**config.mk**
```make
export PLATFORM = asap7
export DESIGN_NAME = keypad_entry_buffer
export DESIGN_NICKNAME = d
export VERILOG_FILES = /design/src/rtl/keypad_pkg.sv /design/src/rtl/keypad_entry_buffer_key_event_detect.sv /design/src/rtl/keypad_entry_buffer.sv
export SDC_FILE = /design/constraint.sdc
export NUM_CORES = 1
export LEC_CHECK = 0
export ABC_AREA = 0
export BUFFER_PORTS_ARGS = -buffer_cell BUFx2_ASAP7_75t_R
export CORE_MARGIN = 1.2
export CORE_UTILIZATION = 58
export CORNER = BC
export CTS_CLUSTER_SIZE = 20
export DETAILED_ROUTE_END_ITERATION = 16
export GPL_TIMING_DRIVEN = 0
export HOLD_SLACK_MARGIN = 6.0
export PLACE_DENSITY = 0.79
export SLEW_MARGIN = 20
export SYNTH_ARGS = -nofsm -noshare
export SYNTH_HDL_FRONTEND = slang
export SYNTH_SLANG_ARGS = --single-unit
```
**constraint.sdc**
```tcl
# times in ps, capacitances in fF
create_clock -name clk_i -period 310 [get_ports clk_i]
set_clock_uncertainty 5 [all_clocks]
set_input_delay 62 -clock clk_i [delete_from_list [all_inputs] [get_ports clk_i]]
set_output_delay 62 -clock clk_i [all_outputs]
set_load 0.5 [all_outputs]
```
**src/rtl/keypad_pkg.sv**
```systemverilog
// keypad_pkg: key codes, entry FSM states and key classification helpers
package keypad_pkg;
  localparam logic [3:0] KEY_A    = 4'hA;
  localparam logic [3:0] KEY_B    = 4'hB;
  localparam logic [3:0] KEY_C    = 4'hC;
  localparam logic [3:0] KEY_D    = 4'hD;
  localparam logic [3:0] KEY_STAR = 4'hE;
  localparam logic [3:0] KEY_HASH = 4'hF;
  typedef enum logic [1:0] {IDLE, ENTRY, HOLD} entry_state_t;
  function automatic logic is_digit(input logic [3:0] k);
    return k <= 4'd9;
  endfunction
  function automatic logic is_cmd(input logic [3:0] k);
    return k >= KEY_A && k <= KEY_D;
  endfunction
endpackage

```
**src/rtl/keypad_entry_buffer_key_event_detect.sv**
```systemverilog
// key_event_detect: turns the scanner's key_valid level into a one-cycle event with the captured code
module key_event_detect (
  input  logic       clk_i,
  input  logic       rst_ni,
  input  logic       key_valid_i,
  input  logic [3:0] key_code_i,
  output logic       evt_o,
  output logic [3:0] key_code_o
);
  logic       kv_q;
  logic       evt_q;
  logic [3:0] code_q;
  // scanner shares clk, so the level is registered directly; rising edge becomes the event
  always_ff @(posedge clk_i or negedge rst_ni) begin
    if (!rst_ni) begin
      kv_q   <= 1'b0;
      evt_q  <= 1'b0;
      code_q <= 4'h0;
    end else begin
      kv_q   <= key_valid_i;
      evt_q  <= key_valid_i & ~kv_q;
      code_q <= key_code_i;
    end
  end
  assign evt_o      = evt_q;
  assign key_code_o = code_q;
endmodule

```
**src/rtl/keypad_entry_buffer.sv**
```systemverilog
// keypad_entry_buffer: accumulates keypad digits into a BCD entry with backspace, commit handshake, commands and timeout
import keypad_pkg::*;
module keypad_entry_buffer #(
  parameter int          NUM_DIGITS  = 4,
  parameter int unsigned TIMEOUT_CYC = 24'd5_000_000
) (
  input  logic                              clk_i,
  input  logic                              rst_ni,
  input  logic [3:0]                        key_code_i,
  input  logic                              key_valid_i,
  output logic [4*NUM_DIGITS-1:0]           digits_o,
  output logic [$clog2(NUM_DIGITS+1)-1:0]   digit_count_o,
  output logic [4*NUM_DIGITS-1:0]           value_o,
  output logic                              value_valid_o,
  input  logic                              value_ready_i,
  output logic [1:0]                        cmd_code_o,
  output logic                              cmd_valid_o,
  output logic                              overflow_err_o,
  output logic                              timeout_evt_o
);
  localparam int DW = 4 * NUM_DIGITS;
  localparam int NW = $clog2(NUM_DIGITS + 1);
  localparam int CW = (TIMEOUT_CYC > 1) ? $clog2(TIMEOUT_CYC + 1) : 1;
  localparam logic [NW-1:0] FULL = NW'(NUM_DIGITS);
  localparam logic [CW-1:0] IDLE_LAST = CW'((TIMEOUT_CYC == 0) ? 0 : TIMEOUT_CYC - 1);
  logic         evt;
  logic [3:0]   code;
  entry_state_t state_q, state_d;
  logic [DW-1:0] digits_q, digits_d, value_q, value_d;
  logic [NW-1:0] count_q, count_d;
  logic [CW-1:0] idle_q, idle_d;
  logic [1:0]    cmd_code_q, cmd_code_d;
  logic          vvalid_q, vvalid_d, cmd_valid_q, cmd_valid_d, ovf_q, ovf_d, tmo_q, tmo_d;
  key_event_detect u_det (
    .clk_i      (clk_i),
    .rst_ni     (rst_ni),
    .key_valid_i(key_valid_i),
    .key_code_i (key_code_i),
    .evt_o      (evt),
    .key_code_o (code)
  );
  // state, entry buffer, idle counter and output registers
  always_ff @(posedge clk_i or negedge rst_ni) begin
    if (!rst_ni) begin
      state_q     <= IDLE;
      digits_q    <= '0;
      count_q     <= '0;
      value_q     <= '0;
      vvalid_q    <= 1'b0;
      idle_q      <= '0;
      cmd_code_q  <= 2'd0;
      cmd_valid_q <= 1'b0;
      ovf_q       <= 1'b0;
      tmo_q       <= 1'b0;
    end else begin
      state_q     <= state_d;
      digits_q    <= digits_d;
      count_q     <= count_d;
      value_q     <= value_d;
      vvalid_q    <= vvalid_d;
      idle_q      <= idle_d;
      cmd_code_q  <= cmd_code_d;
      cmd_valid_q <= cmd_valid_d;
      ovf_q       <= ovf_d;
      tmo_q       <= tmo_d;
    end
  end
  // key handling, commit handshake and inactivity timeout; an event always beats an expiring timeout
  always_comb begin
    state_d     = state_q;
    digits_d    = digits_q;
    count_d     = count_q;
    value_d     = value_q;
    vvalid_d    = vvalid_q;
    cmd_code_d  = cmd_code_q;
    cmd_valid_d = 1'b0;
    ovf_d       = 1'b0;
    tmo_d       = 1'b0;
    idle_d      = '0;
    case (state_q)
      HOLD: begin
        if (value_ready_i) begin
          vvalid_d = 1'b0;
          digits_d = '0;
          count_d  = '0;
          state_d  = IDLE;
        end
      end
      default: begin
        if (evt) begin
          if (is_digit(code)) begin
            if (count_q == FULL) begin
              ovf_d = 1'b1;
            end else begin
              digits_d = (digits_q << 4) | DW'(code);
              count_d  = count_q + 1'b1;
              state_d  = ENTRY;
            end
          end else if (is_cmd(code)) begin
            cmd_valid_d = 1'b1;
            cmd_code_d  = 2'(code - KEY_A);
          end else if (state_q == ENTRY && code == KEY_STAR) begin
            digits_d = digits_q >> 4;
            count_d  = count_q - 1'b1;
            state_d  = (count_q == NW'(1)) ? IDLE : ENTRY;
          end else if (state_q == ENTRY && code == KEY_HASH) begin
            value_d  = digits_q;
            vvalid_d = 1'b1;
            state_d  = HOLD;
          end
        end else if (state_q == ENTRY && TIMEOUT_CYC != 0) begin
          if (idle_q == IDLE_LAST) begin
            digits_d = '0;
            count_d  = '0;
            state_d  = IDLE;
            tmo_d    = 1'b1;
          end else begin
            idle_d = idle_q + 1'b1;
          end
        end
      end
    endcase
  end
  assign digits_o       = digits_q;
  assign digit_count_o  = count_q;
  assign value_o        = value_q;
  assign value_valid_o  = vvalid_q;
  assign cmd_code_o     = cmd_code_q;
  assign cmd_valid_o    = cmd_valid_q;
  assign overflow_err_o = ovf_q;
  assign timeout_evt_o  = tmo_q;
endmodule

```
**After elaboration in Yosys (flattened, before gate mapping)**

Index checks and enable logic that the tools add are counted.

- Equal/unequal tests: 15
- Bitwise logic cells: 7
- Muxes and demuxes: 52
- Order comparisons: 3
- Reduce and logical (&&, ||, !) cells: 12
- Add/subtract/negate cells: 4

Operators by type and width:

| kind | count |
|---|---|
| two-way mux 16 bit | 9 |
| two-way mux 23 bit | 4 |
| two-way mux 3 bit | 9 |
| AND reduction 6 bit | 4 |
| adder 23 x 1 -> 23 bit (second input constant) | 1 |
| equality test 23 bit (second input constant) | 1 |
| two-way mux 1 bit | 20 |
| two-way mux 2 bit | 10 |
| bitwise OR 16 x 4 -> 16 bit | 1 |
| != test 4 bit (second input constant) | 3 |
| equality test 4 bit (second input constant) | 2 |
| less-or-equal comparator 4 bit (second input constant) | 2 |
| != test 2 x 1 -> 1 bit (second input constant) | 3 |
| nonzero test 3 bit | 2 |
| != test 5 bit (second input constant) | 1 |
| NOT 1 bit | 5 |
| greater-or-equal comparator 4 bit (second input constant) | 1 |
| AND reduction 4 bit | 1 |
| nonzero test 2 bit | 2 |
| adder 3 x 1 -> 3 bit (second input constant) | 1 |
| equality test 3 x 1 -> 1 bit (second input constant) | 1 |
| equality test 3 bit (second input constant) | 1 |
| logical AND 1 bit | 3 |
| subtractor 3 x 1 -> 3 bit (second input constant) | 1 |
| 5 further kinds | 5 |

- Logic and storage cells: 106
- Input bits: 8
- Register bits: 72

**Logic depth before layout (Yosys ltp)**

Gate-level depths: netlist of the first run.

- Depth after elaboration: 8
- Depth in mapped cells: 8
- Depth with buffers taken out: 6

**Cells and area by module**

Synthesis of the first run repeated with hierarchy kept, for this count alone.

- Cell total of the unflattened synthesis: 347
- Area total of the unflattened synthesis: 51.919 um^2

Modules (own cells, without submodules):

| module | seq. area each (um^2) | times used | cells each | area each (um^2) |
|---|---|---|---|---|
| keypad_entry_buffer | 25.019 | 1 | 334 | 49.237 |
| key_event_detect | 2.274 | 1 | 13 | 2.683 |

**Worst setup path before layout of the first run**

No wires, ideal clock.

- Path kind: reg2reg
- From: reg idle_q[1]
- To: reg idle_q[22]
- Required time: 290.4 ps
- Stages on the path, launching flop included: 7
- Data arrival time: 239.2 ps
- Library setup time: 14.6 ps
- Clock period less this slack: 258.8 ps
- Slack: 51.2 ps
- Cell sequence: DFFASRHQNx1 OR5x1 OR5x1 OR5x1 OR3x1 XNOR2x1 AND2x4

- Longest elaborated chain between the ends: 5

RTL lines:

| what | line | source |
|---|---|---|
| start: declaration | keypad_entry_buffer.sv:31 | `logic [CW-1:0] idle_q, idle_d;` |
| start signal: assignment | keypad_entry_buffer.sv:61 | `idle_q <= idle_d;` |
| adder 23 x 1 -> 23 bit or equality test 23 bit (tied branches) | keypad_entry_buffer.sv:118, keypad_entry_buffer.sv:112 |  |
| two-way mux 23 bit (*) | keypad_entry_buffer.sv:112 | `if (idle_q == IDLE_LAST) begin` |
| two-way mux 23 bit (*) | keypad_entry_buffer.sv:111 | `end else if (state_q == ENTRY && TIMEOUT_CYC != 0) begin` |
| two-way mux 23 bit (*) | keypad_entry_buffer.sv:90 | `if (evt) begin` |
| two-way mux 23 bit (*) | keypad_entry_buffer.sv:80 | `case (state_q)` |
| named net idle_d[22] | keypad_entry_buffer.sv:31 |  |

The timed path passes the listed nets; every way through them passes the cells marked *.
A chain may end at the register's enable or synchronous reset.

**Worst setup path in the final report of the first run**

- From: reg idle_q[0]
- To: reg digits_q[3] (netlist: digits_o[3])

- Longest elaborated chain between the ends: 3

RTL lines:

| what | line | source |
|---|---|---|
| equality test 23 bit | keypad_entry_buffer.sv:112 |  |
| nonzero test 3 bit (no source line) | -- |  |
| AND reduction 6 bit (no source line) | -- |  |
| end signal: assignment | keypad_entry_buffer.sv:57 | `digits_q <= digits_d;` |
| end: declaration | keypad_entry_buffer.sv:29 | `logic [DW-1:0] digits_q, digits_d, value_q, value_d;` |

Every way passes these cells.

==> impl_metrics.json, run 1 <==
{
  "drt_iter0_drc": 106,
  "hold_path.class": "primary input to async pin",
  "ctsLongestPathBuffers": 2,
  "num_rows": 34,
  "slowest_delay_ps": 58,
  "holdWs_ps": 13.0,
  "slowest_stage": "DFFASRHQNx1",
  "p_switching_w": 0.000378,
  "setup_violations": 0,
  "path_delay_family": "simple AND/OR/NAND/NOR gates",
  "cts_root_buffer": "BUFx2",
  "path_class": "flip-flop to flip-flop",
  "drv_cap": 0,
  "cts_tree": "done",
  "ys_ff_latch": 72,
  "rr_worst_depth": 7,
  "tns_ps": 0,
  "totalWireLength_um": 981,
  "total_leakage_power_nw": 29.6,
  "clk_pin_slew_ps": 28,
  "dpl.hpwl_um": 720,
  "rsz0062_at_grt": "false",
  "place_congestion": 0.560,
  "routedWlPerCell_um": 1.72,
  "port_buffers": 48,
  "synth_top_area_share": 0.523,
  "grt.total_usage": 0.0881,
  "ys_seq_area_frac": 0.523,
  "die_x_um": 11.9,
  "path_cells": "OR5x1 > OR2x2 > OR4x1 > AOI211x1 > NAND2x1 > BUFx3 > AOI21x1",
  "antenna_left": 0,
  "grt_max_degree": 73,
  "syn_inst": 360,
  "via_count": 3681,
  "cts.sinks": 72,
  "place_area_um2": 60.7,
  "dr.pass1.iters": 4,
  "grt-ovfl-total": 0,
  "regToRegEndpoint": "digits_o[3]",
  "design_area_um2": 63.4,
  "cts_made_buffers": 9,
  "drive_gt1_frac": 0.271,
  "synth_cell_type_count": 30,
  "p_clk_frac": 0.237,
  "drc": 0,
  "cp_max_fo": 10,
  "start_kind": "flip-flop",
  "p_int_w": 0.000652,
  "tightest_slew_ps": 64.4,
  "ys_warn_count": 1,
  "clk_latency_ps": 48,
  "coreArea_um2": 86.3,
  "fill_cells": 456,
  "area_delta_synth_final_pct": 21.6,
  "die-height_um": 11.9,
  "p_seq_frac": 0.385,
  "ios": 49,
  "layout_min_cycle_time_ps": 286,
  "syn_area_um2": 52.2,
  "m4_length_um": 92,
  "fmax_ghz": 3.49,
  "yosys.area.top_type": "DFFASRHQNx1",
  "cp_num_buf_inv": 1,
  "r2r_slack_ps": 24,
  "ctsResizeCount": 0,
  "avgSynthCellArea_um2": 0.145,
  "start_util": 0.605,
  "cp.arrival_ps": 314,
  "ctsHtreeMaxLevel": 3,
  "slew_headroom": 0.799,
  "wl_m2_um": 375,
  "viasPerCell": 6.46,
  "status": "finished, final reports clean",
  "finalCritPeriodShare": 0.923,
  "synth.top_cells.by_area": "DFFASRHQNx1 (52%), NAND2x1 (7.0%), AO21x1 (4.9%)",
  "grt_pass1_wl_um": 1590,
  "setup.worst_path.end_class": "flip-flop",
  "p_per_area_nw_per_um2": 16200,
  "diodes": 0,
  "r2r-start": "idle_q[0]",
  "layout.nets": 505,
  "p_comb_frac": 0.377,
  "utilization": 0.735,
  "dieArea_um2": 141,
  "cts_hold_buf": 5,
  "ir_drop_mv": 4.91,
  "crit_required_ps": 338,
  "finalHoldViolCount": 0,
  "cts_setup_buffers": 0,
  "p_sw_frac": 0.367,
  "maxSlewViolCount": 0,
  "grt_pass1_vias": 3369,
  "dr_wl_m3_um": 480
}
==> cells in the mapped netlist <==
cell type / number
AND2x2: 7
AND2x4: 1
AND3x1: 20
AND4x1: 19
AND5x1: 2
AO21x1: 29
AO221x1: 2
AO32x1: 1
AOI211x1: 1
AOI21x1: 6
AOI22x1: 2
BUFx2: 17
BUFx3: 1
DFFASRHQNx1: 72
INVx1: 54
NAND2x1: 42
NAND3x1: 1
NOR2x1: 11
NOR3x1: 1
OA211x2: 3
OA21x2: 22
OAI21x1: 5
OR2x2: 9
OR3x1: 13
OR4x1: 7
OR5x1: 5
TIEHIx1: 1
XNOR2x1: 1
XNOR2x2: 2
XOR2x2: 3
==> final cells by class <==
type                       count  area, um2  area share
sequential                    72       27.3       0.430
multi-input combinational    215       21.1       0.333
timing repair buffer          55       4.45      0.0701
tie                           72       3.15      0.0497
inverter                      54       2.36      0.0372
tap                           68       1.98      0.0313
clock buffer                  13       1.47      0.0232
buffer                        18       1.33      0.0209
clock inverter                 3      0.248     0.00391
==> stage by stage <==
step                setup slack, ps  total power [W]  cells
detailed placement             36.1         0.000790    547
CTS                            29.4          0.00103    568
global placement               37.6         0.000785    547
floorplan                      51.2         0.000676    431
finish                         23.9          0.00103    570
global route                   18.8          0.00107    570
==> worst max-delay path by stage <==
stage	from	end	slack, ps	cells after the start
2_1_floorplan	idle_q[1]	idle_q[22]	51	6
3_5_place_dp	idle_q[1]	idle_q[22]	36	6
3_3_place_gp	idle_q[1]	digits_o[2]	38	7
4_1_cts	idle_q[0]	digits_o[2]	29	7
6_report	idle_q[0]	digits_o[3]	24	7
5_1_grt	idle_q[0]	digits_o[3]	19	7
==> metal layers <==
metal  global-route usage  share of wire
M7                      0              0
M5                 0.0330          0.034
M4                 0.0250          0.094
M6                      0              0
M3                  0.175           0.49
M2                  0.200           0.38
==> power groups by stage <==
stage               Sequential, W  Combinational, W  Clock [W]
floorplan                0.000400          0.000276          0
global placement         0.000405          0.000380          0
detailed placement       0.000406          0.000383          0
CTS                      0.000398          0.000386   0.000247
global route             0.000401          0.000408   0.000257
finish                   0.000397          0.000388   0.000244
==> registers in the layout, indices dropped and copies added (netlist names) <==
name / cells
u_det.kv_q: 1
cmd_code_o: 2
value_o: 16
overflow_err_o: 1
digits_o: 16
state_q: 2
cmd_valid_o: 1
u_det.evt_o: 1
digit_count_o: 3
u_det.key_code_o: 4
idle_q: 23
value_valid_o: 1
timeout_evt_o: 1
==> placed cells by master, fill, tap and decap left out, types with 3 or more instances in the layout <==
master	instances
AND2x2	7
AND3x1	20
AND4x1	19
AO21x1	29
AOI21x1	6
BUFx2	79
DFFASRHQNx1	72
INVx1	54
NAND2x1	42
NOR2x1	11
OA211x2	3
OA21x2	22
OAI21x1	5
OR2x2	9
OR3x1	13
OR4x1	7
OR5x1	5
TIEHIx1	72
XOR2x2	3
==> kinds of logic after synthesis <==
logic type / count (synthesis) / synth area share
and+or+nand+nor: 138 / 0.247
DFF: 72 / 0.523
buffers and inverters: 72 / 0.0707
AOI/OAI and AO/OA: 71 / 0.140
xor gates and xnor gates: 6 / 0.0187
other: 1 / 0.000839
No activity file was read; power rests on OpenSTA's default activity.
==> inputs of run 2 (changes only) <==
--- a/config.mk
+++ b/config.mk
@@ -5,16 +5,17 @@
 export SDC_FILE = /design/constraint.sdc
 export NUM_CORES = 1
 export LEC_CHECK = 0
-export ABC_AREA = 0
+export ABC_AREA = 1
 export BUFFER_PORTS_ARGS = -buffer_cell BUFx2_ASAP7_75t_R
 export CORE_MARGIN = 1.2
-export CORE_UTILIZATION = 58
+export CORE_UTILIZATION = 45
 export CORNER = BC
+export CTS_BUF_LIST = BUFx4_ASAP7_75t_R BUFx8_ASAP7_75t_R
 export CTS_CLUSTER_SIZE = 20
 export DETAILED_ROUTE_END_ITERATION = 16
 export GPL_TIMING_DRIVEN = 0
 export HOLD_SLACK_MARGIN = 6.0
-export PLACE_DENSITY = 0.79
+export PLACE_DENSITY = 0.63
 export SLEW_MARGIN = 20
 export SYNTH_ARGS = -nofsm -noshare
 export SYNTH_HDL_FRONTEND = slang
==> impl_metrics.json, run 2 <==
{
  "status": "finished, final reports clean",
  "grt.total_usage": 0.0739,
  "layout_common_cells": "INVx1 (80), DFFASRHQNx1 (72), TIEHIx1 (72)",
  "clk_pin_slew_ps": 17,
  "rsz0062_at_grt": "false",
  "coreArea_um2": 137,
  "diodes": 0,
  "grt-ovfl-total": 0,
  "finalHoldViolCount": 0,
  "place_congestion": 0.555,
  "ctsLongestPathBuffers": 2,
  "dieArea_um2": 202,
  "synth_top_area_share": 0.434,
  "ctsResizeCount": 0,
  "p_per_area_nw_per_um2": 11300,
  "ys_warn_count": 1,
  "grt_pass1_vias": 3802,
  "r2r_slack_ps": 61,
  "cts_made_buffers": 9,
  "drt_iter0_drc": 86,
  "setup.worst_path.end_class": "flip-flop",
  "cts_hold_buf": 2,
  "cp_max_fo": 6,
  "clk_latency_ps": 47,
  "synth_cell_type_count": 28,
  "maxSlewViolCount": 0,
  "routedWlPerCell_um": 1.71,
  "avgSynthCellArea_um2": 0.139,
  "total_leakage_power_nw": 36.1,
  "design_area_um2": 74.7,
  "dr_wl_m3_um": 544,
  "wl_m2_um": 494,
  "hold_path.class": "primary input to async pin",
  "slowest_delay_ps": 50,
  "layout_min_cycle_time_ps": 249,
  "fill_cells": 774,
  "grt_max_degree": 73,
  "ir_drop_mv": 2.65,
  "synth_common_cells": "INVx1 (80), DFFASRHQNx1 (72), NOR2x1 (59)",
  "syn_area_um2": 63.0,
  "path_common_cell": "NOR2x1",
  "multi_input_area_um2": 30.0,
  "path_cells": "NOR2x1 > NAND2x1 > NOR2x1 > NAND2x1 > NOR2x1 > NAND2x1 > INVx1 > NAND2x1 > NOR2x1 > NOR2x1",
  "layout.nets": 597,
  "crit_required_ps": 338,
  "die_x_um": 14.2,
  "ys_ff_latch": 72,
  "cts_setup_buffers": 0,
  "syn_inst": 452,
  "slowest_stage": "DFFASRHQNx1",
  "start_util": 0.461,
  "die-height_um": 14.2,
  "rr_worst_depth": 10,
  "async_reset_ff_frac": 1.00,
  "utilization": 0.546,
  "port_buffers": 48,
  "regArea_um2": 27.3,
  "antenna_left": 0,
  "yosys_most_used_dff": "DFFASRHQNx1",
  "path_class": "flip-flop to flip-flop",
  "finalCritPeriodShare": 0.803,
  "cts.sinks": 72,
  "totalWireLength_um": 1170,
  "largest_reg_flops": 23,
  "top_register": "idle_q",
  "m4_length_um": 98,
  "area_delta_synth_final_pct": 18.6,
  "fmax_ghz": 4.02,
  "cts_root_buffer": "BUFx4",
  "final_common_cell": "INVx1",
  "r2r-start": "idle_q[0]",
  "slew_headroom": 0.713,
  "ctsHtreeMaxLevel": 3,
  "tightest_slew_ps": 91.9,
  "grt_pass1_wl_um": 1870,
  "num_rows": 43,
  "drc": 0,
  "synth.most_common_cell": "INVx1",
  "via_count": 4142,
  "cts_tree": "done",
  "cp.arrival_ps": 277,
  "viasPerCell": 6.09,
  "place_area_um2": 72.1,
  "holdWs_ps": 19.9,
  "start_kind": "flip-flop",
  "setup_violations": 0,
  "ios": 49,
  "cp_num_buf_inv": 1,
  "regToRegEndpoint": "idle_q[22]",
  "drv_cap": 0,
  "synth.top_cells.by_area": "DFFASRHQNx1 (43%), NOR2x1 (8.2%), NAND2x1 (6.7%)",
  "ys_seq_area_frac": 0.434,
  "path_delay_family": "simple AND/OR/NAND/NOR gates",
  "dr.pass1.iters": 2,
  "drive_gt1_frac": 0.231,
  "yosys.area.top_type": "DFFASRHQNx1",
  "tns_ps": 0,
  "worstSetupPathDepth": 10,
  "top_layer_used": "M5",
  "dpl.hpwl_um": 850
}
run 2: worst max path at each step:
stage / startpoint / slack, ps / end
2_1_floorplan: u_det.key_code_o[1] / 87 / digit_count_o[0]
3_3_place_gp: u_det.key_code_o[1] / 68 / digits_o[7]
3_5_place_dp: idle_q[0] / 66 / idle_q[19]
4_1_cts: idle_q[0] / 61 / idle_q[22]
5_1_grt: idle_q[0] / 46 / idle_q[22]
6_report: idle_q[0] / 61 / idle_q[22]
run 2: layout make-up:
| type | count | share of cell area |
|---|---|---|
| Clock inverter | 3 | 0.00273 |
| Buffer | 17 | 0.0250 |
| Sequential cell | 72 | 0.365 |
| Clock buffer | 13 | 0.0187 |
| Multi-Input combinational cell | 278 | 0.401 |
| Timing Repair Buffer | 55 | 0.0603 |
| Tap cell | 86 | 0.0336 |
| Inverter | 84 | 0.0506 |
| Tie cell | 72 | 0.0422 |
run 2: where the power goes:
| part | internal [W] | switching, W | total [W] |
|---|---|---|---|
| sequential | 0.000268 | 0.0000303 | 0.000298 |
| combinational | 0.000118 | 0.000194 | 0.000312 |
| clock | 0.000111 | 0.000121 | 0.000232 |
run 2: per-layer routing:
| layer | global-route usage | up-vias |
|---|---|---|
| M2 | 0.178 | 2341 |
| M7 | 0 | - |
| M1 | - | 1596 |
| M3 | 0.138 | 174 |
| M5 | 0.0259 | 0 |
| M4 | 0.0220 | 31 |
| M6 | 0 | 0 |
run 2: logic make-up after synthesis:
kind of cell    synth area share
compound gates             0.148
xor+xnor                 0.00509
buf+inv                   0.0896
flops                      0.434
other cells             0.000695
simple gates               0.323
run 2: through the flow:
stage               total power (W)  worst slack, ps  instances
global placement           0.000612             68.2        657
detailed placement         0.000614             66.1        657
global route               0.000878             46.5        680
finish                     0.000842             61.2        680
CTS                        0.000846             61.0        675
floorplan                  0.000544             87.4        523
==> inputs of run 3 (changes only) <==
==> constraint.sdc (replaced) <==
# times in ps, capacitances in fF
create_clock -name clk_i -period 240 [get_ports clk_i]
set_clock_uncertainty 5 [all_clocks]
set_input_delay 48 -clock clk_i [delete_from_list [all_inputs] [get_ports clk_i]]
set_output_delay 48 -clock clk_i [all_outputs]
set_load 0.5 [all_outputs]
==> impl_metrics.json, run 3 (synthesized netlist as in run 2, its figures left out) <==
{
  "fmax_ghz": 4.34,
  "cts.sinks": 72,
  "place_area_um2": 72.1,
  "drt_iter0_drc": 84,
  "dr.pass1.iters": 3,
  "maxSlewViolCount": 0,
  "layout_min_cycle_time_ps": 231,
  "dieArea_um2": 202,
  "crit_required_ps": 268,
  "port_buffers": 48,
  "dpl.hpwl_um": 850,
  "ios": 49,
  "top_register": "idle_q",
  "coreArea_um2": 137,
  "drv_cap": 0,
  "num_rows": 43,
  "layout_common_cells": "INVx1 (79), DFFASRHQNx1 (72), TIEHIx1 (72)",
  "via_count": 4185,
  "design_area_um2": 75.5,
  "largest_reg_flops": 23,
  "grt-ovfl-total": 0,
  "clk_latency_ps": 47,
  "grt.total_usage": 0.0744,
  "routedWlPerCell_um": 1.70,
  "grt_max_degree": 73,
  "viasPerCell": 6.08,
  "path_class": "flip-flop to flip-flop",
  "place_congestion": 0.555,
  "ctsLongestPathBuffers": 2,
  "finalHoldViolCount": 0,
  "status": "finished, final reports clean",
  "cts_made_buffers": 9,
  "p_per_area_nw_per_um2": 14500,
  "tns_ps": 0,
  "setup_violations": 0,
  "die_x_um": 14.2,
  "cp.arrival_ps": 259,
  "cts_tree": "done",
  "finalCritPeriodShare": 0.961,
  "total_leakage_power_nw": 36.7,
  "start_kind": "flip-flop",
  "diodes": 0,
  "clk_pin_slew_ps": 17,
  "total_power_w": 0.00109,
  "setup.worst_path.end_class": "flip-flop",
  "drive_gt1_frac": 0.248,
  "die-height_um": 14.2,
  "area_delta_synth_final_pct": 19.9,
  "cts_root_buffer": "BUFx4",
  "final_common_cell": "INVx1",
  "layout.nets": 605,
  "hold_path.class": "primary input to async pin",
  "ctsHtreeMaxLevel": 3,
  "ir_drop_mv": 3.44,
  "grt_pass1_vias": 3851,
  "cp_max_fo": 10,
  "antenna_left": 0,
  "tightest_slew_ps": 88.8,
  "start_util": 0.461,
  "totalWireLength_um": 1170,
  "drc": 0,
  "slew_headroom": 0.723,
  "rsz0062_at_grt": "false",
  "grt_pass1_wl_um": 1880
}
-- run 3: cell count changes in the layout (fill, tap and decap cells not counted), sizes merged --
| cell | previous run | this run |
|---|---|---|
| BUF | 85 | 93 |
-- run 3: where the power goes --
part | leakage [nW] | switching (W) | internal (W)
registers | 7.35 | 0.0000401 | 0.000346
logic | 28.1 | 0.000252 | 0.000155
clock network | 1.20 | 0.000157 | 0.000143
total | 36.7 | 0.000449 | 0.000643
-- run 3: metrics by stage --
stage	utilization	hold WS (ps)	setup slack [ps]	cells
2_1_floorplan	-	26.1	17.4	523
3_3_place_gp	0.527	35.4	-1.77	657
3_5_place_dp	0.527	35.7	-3.90	657
4_1_cts	0.547	15.5	4.39	685
5_1_grt	0.552	14.4	0.332	688
6_report	0.552	16.4	9.38	688
-- run 3: critical path: stages, from the launching register on --
cell and delay, ps:
DFFASRHQNx1 51, INVx2 13, OAI21x1 32, NOR2x2 20, NAND2x2 19, NAND3x1 10, NOR2x1 14, BUFx6f 23
NAND3x2 12, NAND2x2 8
-- run 3: worst paths after layout --
check	end	from	slack, ps	depth (start not counted)
setup / recovery	digit_count_o[1]	state_q[0]	9	9
hold / removal	idle_q[2]	rst_ni	16	2
setup reg to reg	digit_count_o[1]	state_q[0]	9	9
hold reg to reg	u_det.evt_o	u_det.kv_q	36	1
max in group asynchronous	digit_count_o[1]	rst_ni	153	3
min in group clk_i	u_det.key_code_o[0]	key_code_i[0]	17	3
-- run 3: cell type report --
cell class | instances | area (um2)
well taps | 86 | 2.51
fillers | 776 | 61.2
clock inverters | 3 | 0.204
plain buffers | 17 | 1.87
clock buffers | 13 | 1.40
multi-input cells | 278 | 30.2
repair buffers | 63 | 5.12
inverters | 84 | 3.79
flip-flops and latches | 72 | 27.3
tie cells | 72 | 3.15
-- run 3: what timing repair did --
item	CTS	global route
gates cloned	0	0
pin swaps	1	5
setup buffers	2	0
endpoints found under the hold margin	6	2
setup endpoints to repair	14	22
hold buffers	10	1
resized for setup	2	2
-- run 3: layer usage --
metal  GRT usage  vias up  routed length, um
M7             0        -                  0
M6             0        0                  0
M5        0.0259        0                 31
M4        0.0212       33                 93
M3         0.141      162                553
M2         0.178     2378                490
M1             -     1612                  -
